**config.mk**
```make
export PLATFORM = ihp-sg13g2
export DESIGN_NAME = cycle_phase_timer_flat
export DESIGN_NICKNAME = d
export VERILOG_FILES = /design/src/rtl/wash_pkg.sv /design/src/rtl/cycle_phase_timer_if.sv /design/src/rtl/cycle_phase_timer_tick_prescaler.sv /design/src/rtl/cycle_phase_timer.sv /design/src/flat_wrapper.sv
export SDC_FILE = /design/constraint.sdc
export NUM_CORES = 1
export LEC_CHECK = 0
export ABC_AREA = 1
export ABC_CLOCK_PERIOD_IN_PS = 1200
export BUFFER_PORTS_ARGS = -buffer_cell sg13g2_buf_2
export CORE_AREA = 18 18 111 114
export DETAILED_ROUTE_END_ITERATION = 8
export DIE_AREA = 0 0 129 132
export GPL_ROUTABILITY_DRIVEN = 0
export GPL_TIMING_DRIVEN = 0
export PLACE_DENSITY = 0.6
export SLEW_MARGIN = 20
export SYNTH_ARGS = -nofsm -noshare
export SYNTH_HDL_FRONTEND = slang
export SYNTH_SLANG_ARGS = --single-unit
export TNS_END_PERCENT = 20
```
**constraint.sdc**
```tcl
create_clock -name clk -period 1.2 [get_ports clk]
set_input_delay 0.24 -clock clk [delete_from_list [all_inputs] [get_ports clk]]
set_output_delay 0.24 -clock clk [all_outputs]
set_load 0.005 [all_outputs]
```
**src/rtl/wash_pkg.sv**
```systemverilog
// Shared definitions for the washer controller and its phase timer.
// Phase codes deliberately equal the washer FSM state codes so the FSM can
// drive its own state straight onto phase_sel.
package wash_pkg;

    localparam logic [1:0] PH_NONE  = 2'b00;
    localparam logic [1:0] PH_WASH  = 2'b01;
    localparam logic [1:0] PH_RINSE = 2'b10;
    localparam logic [1:0] PH_DRY   = 2'b11;

    typedef enum logic [1:0] {
        T_IDLE  = 2'b00,
        T_RUN   = 2'b01,
        T_PAUSE = 2'b10,
        T_DONE  = 2'b11
    } timer_state_t;

endpackage

```
**src/rtl/cycle_phase_timer_if.sv**
```systemverilog
// Control link between the washer FSM (master) and the phase timer (slave).
// Signalling: no valid/ready pair is used. start, enable and phase_sel are
// levels sampled on every rising clk edge; start acts once per sampled edge,
// so the master pulses it for one cycle per reload. timer_done is a
// one-cycle pulse with no back-pressure; the master must act on it in that
// cycle. counter_out, busy and phase_active are registered status levels.
interface cycle_phase_timer_if #(
    parameter int CNT_W = 16
);
    logic             start;
    logic             enable;
    logic [1:0]       phase_sel;
    logic             timer_done;
    logic [CNT_W-1:0] counter_out;
    logic             busy;
    logic [1:0]       phase_active;

    modport master (
        output start, enable, phase_sel,
        input  timer_done, counter_out, busy, phase_active
    );

    modport slave (
        input  start, enable, phase_sel,
        output timer_done, counter_out, busy, phase_active
    );
endinterface

```
**src/rtl/cycle_phase_timer_tick_prescaler.sv**
```systemverilog
// Divides enabled clock cycles down to one count tick every PRESCALE cycles.
// tick is combinational so the parent decrements on the same edge the
// prescale count wraps.
module tick_prescaler #(
    parameter int PRESCALE = 4
) (
    input  logic clk,
    input  logic rst_n,
    input  logic clear_i,
    input  logic en_i,
    output logic tick_o
);
    localparam int PW = (PRESCALE > 1) ? $clog2(PRESCALE) : 1;
    localparam logic [PW-1:0] LAST = PW'(PRESCALE - 1);

    logic [PW-1:0] count_q;

    assign tick_o = en_i && (count_q == LAST);

    // Prescale count: clear has priority, frozen while not enabled.
    always_ff @(posedge clk or negedge rst_n) begin
        if (!rst_n) begin
            count_q <= '0;
        end else if (clear_i) begin
            count_q <= '0;
        end else if (en_i) begin
            if (count_q == LAST) begin
                count_q <= '0;
            end else begin
                count_q <= count_q + PW'(1);
            end
        end
    end
endmodule

```
**src/rtl/cycle_phase_timer.sv**
```systemverilog
// Per-phase countdown timer for the washer FSM. Loads the selected phase's
// duration on start or on a phase change, counts down once per PRESCALE
// enabled cycles, and emits one timer_done pulse when the count expires.
module cycle_phase_timer
    import wash_pkg::*;
#(
    parameter int CNT_W       = 16,
    parameter int PRESCALE    = 4,
    parameter int WASH_TICKS  = 10,
    parameter int RINSE_TICKS = 6,
    parameter int DRY_TICKS   = 8
) (
    input  logic                 clk,
    input  logic                 rst_n,
    cycle_phase_timer_if.slave   tmr,
    output timer_state_t         state_o
);
    timer_state_t     state_q;
    logic [CNT_W-1:0] cnt_q;
    logic [1:0]       phase_q;
    logic             done_q;
    logic             busy_q;

    logic [CNT_W-1:0] dur_d;
    logic             trigger;
    logic             count_en;
    logic             tick;

    // Duration lookup for the phase being requested.
    always_comb begin
        dur_d = '0;
        case (tmr.phase_sel)
            PH_WASH:  dur_d = CNT_W'(WASH_TICKS);
            PH_RINSE: dur_d = CNT_W'(RINSE_TICKS);
            PH_DRY:   dur_d = CNT_W'(DRY_TICKS);
            default:  dur_d = '0;
        endcase
    end

    // A reload outranks everything else, including an expiry on the same edge.
    assign trigger  = tmr.start || (tmr.enable && (tmr.phase_sel != phase_q));
    assign count_en = tmr.enable && !trigger &&
                      ((state_q == T_RUN) || (state_q == T_PAUSE));

    tick_prescaler #(
        .PRESCALE (PRESCALE)
    ) u_prescaler (
        .clk     (clk),
        .rst_n   (rst_n),
        .clear_i (trigger),
        .en_i    (count_en),
        .tick_o  (tick)
    );

    // Timer FSM with registered status outputs.
    always_ff @(posedge clk or negedge rst_n) begin
        if (!rst_n) begin
            state_q <= T_IDLE;
            cnt_q   <= '0;
            phase_q <= PH_NONE;
            done_q  <= 1'b0;
            busy_q  <= 1'b0;
        end else if (trigger) begin
            done_q <= 1'b0;
            if (tmr.phase_sel != PH_NONE) begin
                phase_q <= tmr.phase_sel;
                cnt_q   <= dur_d;
                state_q <= tmr.enable ? T_RUN : T_PAUSE;
                busy_q  <= 1'b1;
            end else begin
                phase_q <= PH_NONE;
                cnt_q   <= '0;
                state_q <= T_IDLE;
                busy_q  <= 1'b0;
            end
        end else begin
            done_q <= 1'b0;
            case (state_q)
                T_RUN, T_PAUSE: begin
                    if (tmr.enable) begin
                        state_q <= T_RUN;
                        if (tick && (cnt_q != '0)) begin
                            cnt_q <= cnt_q - CNT_W'(1);
                            if (cnt_q == CNT_W'(1)) begin
                                state_q <= T_DONE;
                                done_q  <= 1'b1;
                                busy_q  <= 1'b0;
                            end
                        end
                    end else begin
                        state_q <= T_PAUSE;
                    end
                end
                default: begin
                    // IDLE and DONE wait for a reload.
                end
            endcase
        end
    end

    assign tmr.timer_done   = done_q;
    assign tmr.counter_out  = cnt_q;
    assign tmr.busy         = busy_q;
    assign tmr.phase_active = phase_q;
    assign state_o          = state_q;
endmodule

```
**src/flat_wrapper.sv**
```systemverilog
// flat-port wrapper written by rule: the top's interface ports become plain ports
module cycle_phase_timer_flat import wash_pkg::*;
#(
    parameter int CNT_W       = 16,
    parameter int PRESCALE    = 4,
    parameter int WASH_TICKS  = 10,
    parameter int RINSE_TICKS = 6,
    parameter int DRY_TICKS   = 8
)
  (clk, rst_n, state_o, tmr_start, tmr_enable, tmr_phase_sel, tmr_timer_done, tmr_counter_out, tmr_busy, tmr_phase_active);
  cycle_phase_timer_if #(.CNT_W(CNT_W)) tmr_i ();
  input  logic clk;
  input  logic rst_n;
  output timer_state_t state_o;
  input wire logic [$bits(tmr_i.start)-1:0] tmr_start;
  input wire logic [$bits(tmr_i.enable)-1:0] tmr_enable;
  input wire logic [$bits(tmr_i.phase_sel)-1:0] tmr_phase_sel;
  output wire logic [$bits(tmr_i.timer_done)-1:0] tmr_timer_done;
  output wire logic [$bits(tmr_i.counter_out)-1:0] tmr_counter_out;
  output wire logic [$bits(tmr_i.busy)-1:0] tmr_busy;
  output wire logic [$bits(tmr_i.phase_active)-1:0] tmr_phase_active;
  assign tmr_i.start = tmr_start;
  assign tmr_i.enable = tmr_enable;
  assign tmr_i.phase_sel = tmr_phase_sel;
  assign tmr_timer_done = tmr_i.timer_done;
  assign tmr_counter_out = tmr_i.counter_out;
  assign tmr_busy = tmr_i.busy;
  assign tmr_phase_active = tmr_i.phase_active;
  cycle_phase_timer #(.CNT_W(CNT_W), .PRESCALE(PRESCALE), .WASH_TICKS(WASH_TICKS), .RINSE_TICKS(RINSE_TICKS), .DRY_TICKS(DRY_TICKS)) u_core (.clk(clk), .rst_n(rst_n), .tmr(tmr_i), .state_o(state_o));
endmodule
```
==> results by group, run 1 <==
Status
  • Status: complete, no violations

Yosys
  • Top post-synthesis cells by count: nand2_1 (60), dfrbpq_1 (24), inv_1 (17)
  • Top-count cell post-synth: nand2_1
  • Syn Nets: 184
  • Post-Syn Area per Cell: 14.0 sq um
  • Seq/Total Area, Yosys: 0.472
  • Mapped Area: 2490 sq um
  • Synth top area cells: dfrbpq_1 (47%), nand2_1 (17%), xnor2_1 (5.2%)
  • Synth top area share: 0.472
  • YS warnings: 1
  • Post-Synthesis Cells: 178
  • Synth unique cells: 23
  • Synth Flop Type: dfrbpq_1
  • Cell taking the most area after synthesis: dfrbpq_1
  • #FFs+latches synth: 24

Detailed routing
  • Final wirelength: approximately 5000 um
  • DR vias/cell: 5.33
  • Drc violations: 0
  • DR WL/cell: 20.7 um
  • 1st-pass router iterations: 4
  • ANT nets after route: 0
  • Iter 0 DRT Violations: 70
  • Vias after detailed routing: approximately 1300

Global routing
  • First-pass GRT wire length: approximately 7700 um
  • Metal3 global-route usage: 0.0677
  • Largest net degree at the start of global routing: 9
  • Gr busiest metal: Metal2
  • Vias in the first global route: 1333
  • Grt ovf: 0
  • Initial antenna violation count: 0
  • Metal2 Use GR: 0.0964
  • All-Layer GR Usage: 0.0407
  • Grt Metal4 use: 0.00162

Run
  • Max_cap viols: 0

Power
  • Maximum vdd drop: 5.17 mV
  • PwrDens: 643 nW/um^2
  • Pwr Total: 0.00202 W
  • P_leak: 364 nW

Timing
  • Period utilisation layout: 0.933
  • Pins over their fanout limit: 0
  • Relative slew slack: 0.902
  • Post-layout minimum cycle time: 1.12 ns
  • Fmax: 0.893 GHz
  • Setup TNS: 0 ns
  • Final Hold Fails: 0
  • Skew final: 0.00509 ns
  • Unrepaired setup endpoints after global routing: true
  • Worst slew pin tran: 0.245 ns
  • Final setup fails: 0
  • Fin. max-slew vios: 0

Min path
  • Worst hold start: tmr_phase_sel[0]
  • WHS Path Cells: 3
  • Worst Hold Class: in2reg

Cells and area
  • Layout net count: 247
  • Share of post-route cells with drive strength above 1: 0.297
  • Area grow syn2layout: 25.9%
  • Fill count: 589
  • Number of diodes: 0

Critical path
  • CP Launch Point: u_core.tmr.counter_out[1]
  • Critical path type: reg2reg
  • CP startpoint kind: flip-flop
  • Reg-to-Reg End: u_core.tmr.counter_out[4]
  • Worst Setup EP: u_core.tmr.counter_out[4]
  • Cells on worst reg2reg path: 8
  • Reg2reg setup slack: 0.08 ns
  • Worst EP arrival: 1.19 ns
  • RR Startpoint: u_core.tmr.counter_out[1]
  • Worst EP required: 1.27 ns
  • CP Capture Type: flip-flop
  • Maximum fanout along the worst path: 7

CTS
  • Worst-Skew Late Latency: 0.20 ns
  • Sinks on Clock Net: 24
  • Cts bufs inserted: 5
  • Cts hold-fix bufs: 0
  • Clk slew on worst S/H paths: 0.05 ns
  • Clock root buffer: buf_4
  • CTS tree: done
  • H-tree depth: 2
  • CTS max path bufs: 2

Floorplan
  • Num rows: 25
  • Die Ht: 132 um
  • Die area: approximately 17000 sq um
  • Starting density of the core: 0.285
  • DIE WIDTH: roughly 130 um
  • I/O pin count: 28
  • CORE AREA: 8750 sq um
  • # Taps: 0

Place
  • I/O Buffers: 27
  • Post-DP HPWL: 3720 um
==> per-layer routing <==
metal / up-vias / routed length, um
Metal5: - / 0
Metal4: 0 / 99
Metal3: 22 / 2130
Metal2: 545 / 2720
Metal1: 707 / -
==> cells by family (layout without fill, tap and decap cells) <==
logic type | Yosys count | in the layout | synth area share
simple gates | 108 | 108 | 0.353
xor+xnor | 10 | 10 | 0.0583
buf+inv | 20 | 81 | 0.0524
flops | 24 | 24 | 0.472
compound gates | 15 | 15 | 0.0568
mux | 1 | 1 | 0.00728
==> stage by stage <==
| step | util | setup slack (ns) | cell area (sq um) | instances | hold slack (ns) |
|---|---|---|---|---|---|
| 5_1_grt | 0.358 | -0.0142 | 3140 | 239 | 0.269 |
| 4_1_cts | 0.333 | -0.00191 | 2910 | 220 | 0.261 |
| 2_1_floorplan | - | 0.0498 | 2490 | 178 | 0.277 |
| 6_report | 0.358 | 0.0801 | 3140 | 239 | 0.264 |
| 3_3_place_gp | 0.313 | -0.190 | 2740 | 205 | 0.288 |
| 3_5_place_dp | 0.318 | -0.371 | 2790 | 212 | 0.289 |
==> where the power goes <==
group	switching, W	total, W	internal (W)
Clock	0.000174	0.000328	0.000154
Combinational	0.000245	0.000465	0.000220
Sequential	0.0000462	0.00122	0.00118
==> cell usage in the layout (no fill, tap or decap), types with 6 or more instances in the layout <==
cell	instances
dfrbpq_2	13
buf_4	6
dfrbpq_1	11
o21ai_1	9
buf_2	30
inv_1	16
nand2_1	60
nand3_1	8
nor2_2	6
buf_1	23
nor2_1	10
xnor2_1	9
==> worst min-delay path by stage <==
stage | end
floorplan | u_core.tmr.counter_out[15]
global placement | u_core.tmr.counter_out[15]
detailed placement | u_core.tmr.counter_out[15]
CTS | u_core.tmr.phase_active[0]
global route | u_core.state_o[0]
finish | u_core.tmr.phase_active[0]
==> registers in the layout, summed over array words and instances, names as in the netlist <==
signal and cells:
u_core.tmr.timer_done 1, u_core.tmr.phase_active 2, u_core.tmr.busy 1, u_core.tmr.counter_out 16, u_core.u_prescaler.count_q 2, u_core.state_o 2
==> cell type report <==
| cell class | count | area [sq um] | share of cell area |
|---|---|---|---|
| Sequential cell | 24 | 1200 | 0.382 |
| Multi-Input combinational cell | 134 | 1220 | 0.388 |
| Clock buffer | 5 | 72.6 | 0.0231 |
| Inverter | 18 | 102 | 0.0324 |
| Buffer | 2 | 32.7 | 0.0104 |
| Timing Repair Buffer | 56 | 515 | 0.164 |
==> critical path: stages (launching register included) <==
cell	delay, ns
dfrbpq_2	0.22
nor2_2	0.08
nand2_2	0.08
nor3_2	0.11
nand2_2	0.10
a21oi_2	0.13
buf_8	0.11
inv_2	0.06
o21ai_1	0.10
==> what timing repair did <==
action | CTS | global route
setup buffers | 3 | 19
hold endpoints to repair | 0 | 0
resized for setup | 11 | 23
setup endpoints to repair | 17 | 18
pin swaps | 2 | 11
Power figures use the tool's default switching activity.
==> inputs of run 2 (changes only) <==
--- a/config.mk
+++ b/config.mk
@@ -8,9 +8,9 @@
 export ABC_AREA = 1
 export ABC_CLOCK_PERIOD_IN_PS = 1200
 export BUFFER_PORTS_ARGS = -buffer_cell sg13g2_buf_2
-export CORE_AREA = 18 18 111 114
+export CORE_AREA = 18 18 116 109
 export DETAILED_ROUTE_END_ITERATION = 8
-export DIE_AREA = 0 0 129 132
+export DIE_AREA = 0 0 134 127
 export GPL_ROUTABILITY_DRIVEN = 0
 export GPL_TIMING_DRIVEN = 0
 export PLACE_DENSITY = 0.6
==> run 2 against run 1 <==
  * Combinational power shrank 0.9%
  * Non-clock buffer count up 3
  * Largest cell class unchanged
  * Highest routed layer unchanged
  * Global-route usage is 0.061 points higher
  * Clock skew decreased by 0.00054 ns
==> results by group, run 2 (synthesis gave the netlist of run 1 again) <==
Cells and area
  • Largest register FFs: 16 (unchanged)
  • Leading cell type in the layout, fill and taps excluded: nand2_1
  • Share of post-route cells with drive strength above 1: 0.285 (-0.0119)
  • Final instance area: 3130 sq um (-0.35%)
  • Layout net count: 250 (+1.2%)
  • Most frequent cells in the layout: nand2_1 (60), buf_2 (29), buf_1 (27)
  • Area grow syn2layout: 25.5%
  • Final Non-Filler Cells: 242 (+1.3%)
  • Number of diodes: 0 (unchanged)
  • Fill count: 572 (-2.9%)

Detailed routing
  • 1st-pass router iterations: 4 (unchanged)
  • ANT nets after route: 0 (unchanged)
  • Final wirelength: 5250 um (+5.9%)
  • Vias after detailed routing: 1293 (+1.5%)
  • Drc violations: 0 (unchanged)
  • DR WL/cell: 21.7 um (+4.6%)
  • Iter 0 DRT Violations: 82 (+17%)
  • DR vias/cell: 5.34 (+0.23%)

Timing
  • Post-layout minimum cycle time: 1.14 ns (+0.0183 ns)
  • Skew final: 0.00455 ns (-0.000537 ns)
  • Smallest hold slack: 0.270 ns (+0.00633 ns)
  • Setup ws final: 0.0618 ns (-0.0183 ns)
  • Worst slew pin tran: 0.261 ns (+0.0158 ns)
  • Final Hold Fails: 0 (unchanged)
  • Relative slew slack: 0.896 (-0.00631)
  • Period utilisation layout: 0.948 (+0.0152)
  • Final setup fails: 0 (unchanged)
  • Fin. max-slew vios: 0 (unchanged)
  • Fmax: 0.879 GHz (-1.6%)
  • Pins over their fanout limit: 0 (unchanged)

Global routing
  • Largest net degree at the start of global routing: 9 (unchanged)
  • All-Layer GR Usage: 0.0413 (+0.000609)
  • Grt ovf: 0 (unchanged)
  • First-pass GRT wire length: 7800 um (+1.5%)
  • Vias in the first global route: 1290 (-3.2%)
  • Initial antenna violation count: 0 (unchanged)

Floorplan
  • I/O pin count: 28 (unchanged)
  • Starting density of the core: 0.294 (+0.00951)
  • # Taps: 0 (unchanged)
  • Die area: 17000 sq um (about the same)
  • DIE WIDTH: 134 um (+3.9%)
  • Die Ht: 127 um (-3.8%)
  • CORE AREA: 8470 sq um (-3.2%)
  • Num rows: 23 (-8.0%)

Critical path
  • RR Startpoint: u_core.tmr.counter_out[13]
  • Critical path type: reg2reg
  • CP startpoint kind: flip-flop
  • Reg2reg setup slack: 0.06 ns (-0.02 ns)
  • Reg-to-Reg End: u_core.tmr.counter_out[4]
  • Maximum fanout along the worst path: 7 (unchanged)
  • Worst EP required: 1.26 ns (about the same)
  • Worst EP arrival: 1.20 ns (about the same)
  • CP Capture Type: flip-flop
  • CP Launch Point: u_core.tmr.counter_out[13]
  • Worst Setup EP: u_core.tmr.counter_out[4]
  • Cells on worst reg2reg path: 8 (unchanged)

CTS
  • Cts bufs inserted: 5 (unchanged)
  • Worst-Skew Late Latency: 0.19 ns (about the same)
  • CTS max path bufs: 2 (unchanged)
  • CTS tree: done
  • Sinks on Clock Net: 24 (unchanged)
  • Clk slew on worst S/H paths: 0.05 ns (about the same)
  • H-tree depth: 2 (unchanged)
  • Clock root buffer: buf_4
  • Cts hold-fix bufs: 0 (unchanged)

Place
  • Placed cells: 213 (+0.47%)
  • Place WS: -0.402 ns (-0.0310 ns)
  • Placed Area: 2790 sq um (+0.26%)
  • I/O Buffers: 27 (unchanged)
  • Post-DP HPWL: 3790 um (+1.9%)

Status
  • Status: complete, no violations

Power
  • Pwr Total: 0.00201 W (-0.19%)
  • PwrDens: 644 nW/um^2 (+0.16%)
  • P_leak: 345 nW (-5.3%)
  • Maximum vdd drop: 5.84 mV (+13%)

Run
  • Max_cap viols: 0 (unchanged)

Min path
  • Worst Hold Class: in2reg
## run 2: area by class of cell
class                   instances  area, sq um  area share
multi-input cells             134         1210       0.388
flip-flops and latches         24         1200       0.382
repair buffers                 59          510       0.163
inverters                      18          105      0.0337
clock buffers                   5         72.6      0.0232
plain buffers                   2         30.8     0.00987
## run 2: per-layer routing
metal	up-vias	GRT usage	share of wire	routed length, um
Metal1	709	-	-	-
Metal2	570	0.0969	0.54	2840
Metal3	14	0.0713	0.44	2330
Metal4	0	0	0.015	78
Metal5	-	0	0	0
## run 2: per-stage QoR
step | TNS (ns) | util
floorplan | 0 | -
global placement | -2.38 | 0.323
detailed placement | -4.11 | 0.330
CTS | -0.00135 | 0.348
global route | -0.141 | 0.369
finish | 0 | 0.369
## run 2: worst min-delay path by stage
| stage | start | endpoint | slack, ns | cells past startpoint |
|---|---|---|---|---|
| finish | tmr_enable | u_core.state_o[0] | 0.27 | 3 |
| global route | tmr_enable | u_core.state_o[0] | 0.27 | 3 |
| CTS | tmr_enable | u_core.state_o[0] | 0.26 | 3 |
| detailed placement | u_core.u_prescaler.count_q[0] | u_core.u_prescaler.count_q[0] | 0.30 | 2 |
| global placement | u_core.tmr.counter_out[6] | u_core.tmr.counter_out[6] | 0.29 | 2 |
| floorplan | u_core.tmr.counter_out[15] | u_core.tmr.counter_out[15] | 0.28 | 2 |
## run 2: report_power, final
part | switching, W | internal, W
Combinational | 0.000248 | 0.000213
Clock | 0.000175 | 0.000154
Sequential | 0.0000473 | 0.00118
## run 2: critical path: stages, from the launching register on
cell and delay (ns):
dfrbpq_1 0.21, nor2_1 0.09, nand3b_1 0.11, nor2_2 0.09
nand2_2 0.09, a21oi_2 0.11, buf_4 0.14, inv_2 0.07
o21ai_1 0.09
## run 2: repair_timing
item,CTS,global route
endpoints found under the setup margin,16,15
pin swaps,3,10
gates cloned,0,0
endpoints found under the hold margin,0,0
resized for setup,12,17
setup buffers,6,19
==> inputs of run 3 (changes only) <==
--- a/config.mk
+++ b/config.mk
@@ -8,11 +8,10 @@
 export ABC_AREA = 1
 export ABC_CLOCK_PERIOD_IN_PS = 1200
 export BUFFER_PORTS_ARGS = -buffer_cell sg13g2_buf_2
-export CORE_AREA = 18 18 116 109
+export CORE_AREA = 18 18 101 124
 export DETAILED_ROUTE_END_ITERATION = 8
-export DIE_AREA = 0 0 134 127
+export DIE_AREA = 0 0 119 142
 export GPL_ROUTABILITY_DRIVEN = 0
-export GPL_TIMING_DRIVEN = 0
 export PLACE_DENSITY = 0.6
 export SLEW_MARGIN = 20
 export SYNTH_ARGS = -nofsm -noshare
==> run 3 against run 2 <==
  * Flip-flop and latch count did not move
  * Sequential power barely moved
  * Non-clock buffer count fell by 9
  * Largest cell class unchanged
==> results by group, run 3 (synthesis gave the netlist of run 1 again) <==
Power
  • Pwr Total: 0.00196 W (-2.8%)
  • PwrDens: 646 nW/um^2 (+0.38%)
  • Maximum vdd drop: 5.80 mV (-0.85%)
  • P_leak: 348 nW (+0.98%)

CTS
  • H-tree depth: 2 (unchanged)
  • Cts hold-fix bufs: 0 (unchanged)
  • Sinks on Clock Net: 24 (unchanged)
  • Clock root buffer: buf_4
  • Worst-Skew Late Latency: 0.19 ns (about the same)
  • CTS tree: done
  • Cts bufs inserted: 5 (unchanged)
  • CTS max path bufs: 2 (unchanged)
  • Clk slew on worst S/H paths: 0.04 ns (about the same)

Status
  • Status: complete, no violations

Timing
  • Fin. max-slew vios: 0 (unchanged)
  • Final Hold Fails: 0 (unchanged)
  • Relative slew slack: 0.895 (-0.00110)
  • Final setup fails: 0 (unchanged)
  • Worst slew pin tran: 0.264 ns (+0.00276 ns)
  • Post-layout minimum cycle time: 1.13 ns (-0.00624 ns)
  • Period utilisation layout: 0.943 (-0.00520)
  • Skew final: 0.00253 ns (-0.00202 ns)
  • Fmax: 0.883 GHz (+0.55%)
  • Setup TNS: 0 ns (unchanged)
  • Unrepaired setup endpoints after global routing: true
  • Pins over their fanout limit: 0 (unchanged)
  • Smallest hold slack: 0.261 ns (-0.00878 ns)

Cells and area
  • Leading cell type in the layout, fill and taps excluded: nand2_1
  • Layout net count: 241 (-3.6%)
  • Fill count: 570 (-0.35%)
  • Final Non-Filler Cells: 233 (-3.7%)
  • Most frequent cells in the layout: nand2_1 (60), buf_2 (32), dfrbpq_1 (24)
  • Area grow syn2layout: 21.6%
  • Share of post-route cells with drive strength above 1: 0.223 (-0.0619)
  • Largest register FFs: 16 (unchanged)
  • Number of diodes: 0 (unchanged)

Critical path
  • Maximum fanout along the worst path: 5 (-2)
  • Critical path type: reg2reg
  • Worst EP required: 1.28 ns (+0.02 ns)
  • CP startpoint kind: flip-flop
  • Worst EP arrival: 1.21 ns (about the same)
  • Reg2reg setup slack: 0.07 ns (about the same)
  • CP Capture Type: flip-flop

Floorplan
  • I/O pin count: 28 (unchanged)
  • Die Ht: 142 um (+12%)
  • Starting density of the core: 0.296 (+0.00158)
  • Die area: 16900 sq um (-0.71%)
  • Num rows: 27 (+17%)
  • # Taps: 0 (unchanged)
  • DIE WIDTH: 119 um (-11%)
  • CORE AREA: 8430 sq um (-0.54%)

Detailed routing
  • DR vias/cell: 5.10 (-4.6%)
  • ANT nets after route: 0 (unchanged)
  • DR WL/cell: 19.5 um (-10%)
  • Final wirelength: 4540 um (-13%)
  • 1st-pass router iterations: 4 (unchanged)
  • Iter 0 DRT Violations: 72 (-12%)
  • Vias after detailed routing: 1188 (-8.1%)
  • Drc violations: 0 (unchanged)

Global routing
  • All-Layer GR Usage: 0.0390 (-0.00236)
  • Largest net degree at the start of global routing: 9 (unchanged)
  • Vias in the first global route: 1287 (-0.23%)
  • Initial antenna violation count: 0 (unchanged)
  • Grt ovf: 0 (unchanged)
  • First-pass GRT wire length: 7260 um (-6.9%)

Place
  • Placed cells: 225 (+5.6%)
  • I/O Buffers: 27 (unchanged)
  • Post-DP HPWL: 3670 um (-3.0%)

Min path
  • Worst Hold Class: in2reg

Run
  • Max_cap viols: 0 (unchanged)
run 3: cell types whose count changed in the layout (fill, tap and decap cells not counted), moves of 2 or more:
cell      delta
buf_8        +2
buf_4        -4
buf_1       -10
dfrbpq_1    +11
inv_1        +3
inv_2        -4
dfrbpq_2    -11
buf_2        +3
run 3: repair_timing:
action | in CTS | in global routing
setup endpoints to repair | 0 | 16
endpoints found under the hold margin | 0 | 0
setup buffers | 0 | 3
resized for setup | 0 | 9
run 3: path summary, 6_finish.rpt:
kind	start	end	cells past startpoint
min reg2reg	u_core.tmr.counter_out[15]	u_core.tmr.counter_out[15]	2
max	u_core.tmr.counter_out[0]	u_core.tmr.counter_out[1]	9
min	tmr_enable	u_core.state_o[0]	3
max reg2reg	u_core.tmr.counter_out[0]	u_core.tmr.counter_out[1]	9
max in group asynchronous	rst_n	u_core.tmr.counter_out[0]	2
min in group asynchronous	rst_n	u_core.tmr.counter_out[14]	1
run 3: metrics by stage:
stage                     worst slack [ns]   util  cell area [sq um]
after floorplan                     0.0498      -               2490
after global placement              0.0470  0.341               2870
after detailed placement            0.0169  0.341               2870
after CTS                           0.0346  0.349               2940
after global routing               -0.0144  0.359               3030
final                               0.0681  0.359               3030
run 3: critical path: stages, from the launching register on:
cell,delay (ns)
dfrbpq_1,0.19
nor2_2,0.09
nand2_2,0.10
nor3_2,0.15
nand2_2,0.11
a21oi_2,0.10
buf_8,0.10
buf_1,0.09
nand2_1,0.05
nand2_1,0.04
run 3: area by class of cell:
type	instances	area, sq um	area share
flip-flops and latches	24	1180	0.388
repair buffers	52	484	0.160
multi-input cells	134	1190	0.394
inverters	18	103	0.0342
clock buffers	5	72.6	0.0240
run 3: report_power, final:
part | internal [W] | switching [W]
sequential | 0.00117 | 0.0000303
combinational | 0.000199 | 0.000244
clock | 0.000154 | 0.000163
total | 0.00152 | 0.000438
run 3: routing by layer:
| metal | up-vias | routed length (um) | global-route usage |
|---|---|---|---|
| Metal3 | 6 | 1920 | 0.0638 |
| Metal2 | 488 | 2580 | 0.0959 |
| Metal5 | - | 0 | 0 |
| Metal4 | 0 | 42 | 0 |
| Metal1 | 694 | - | - |
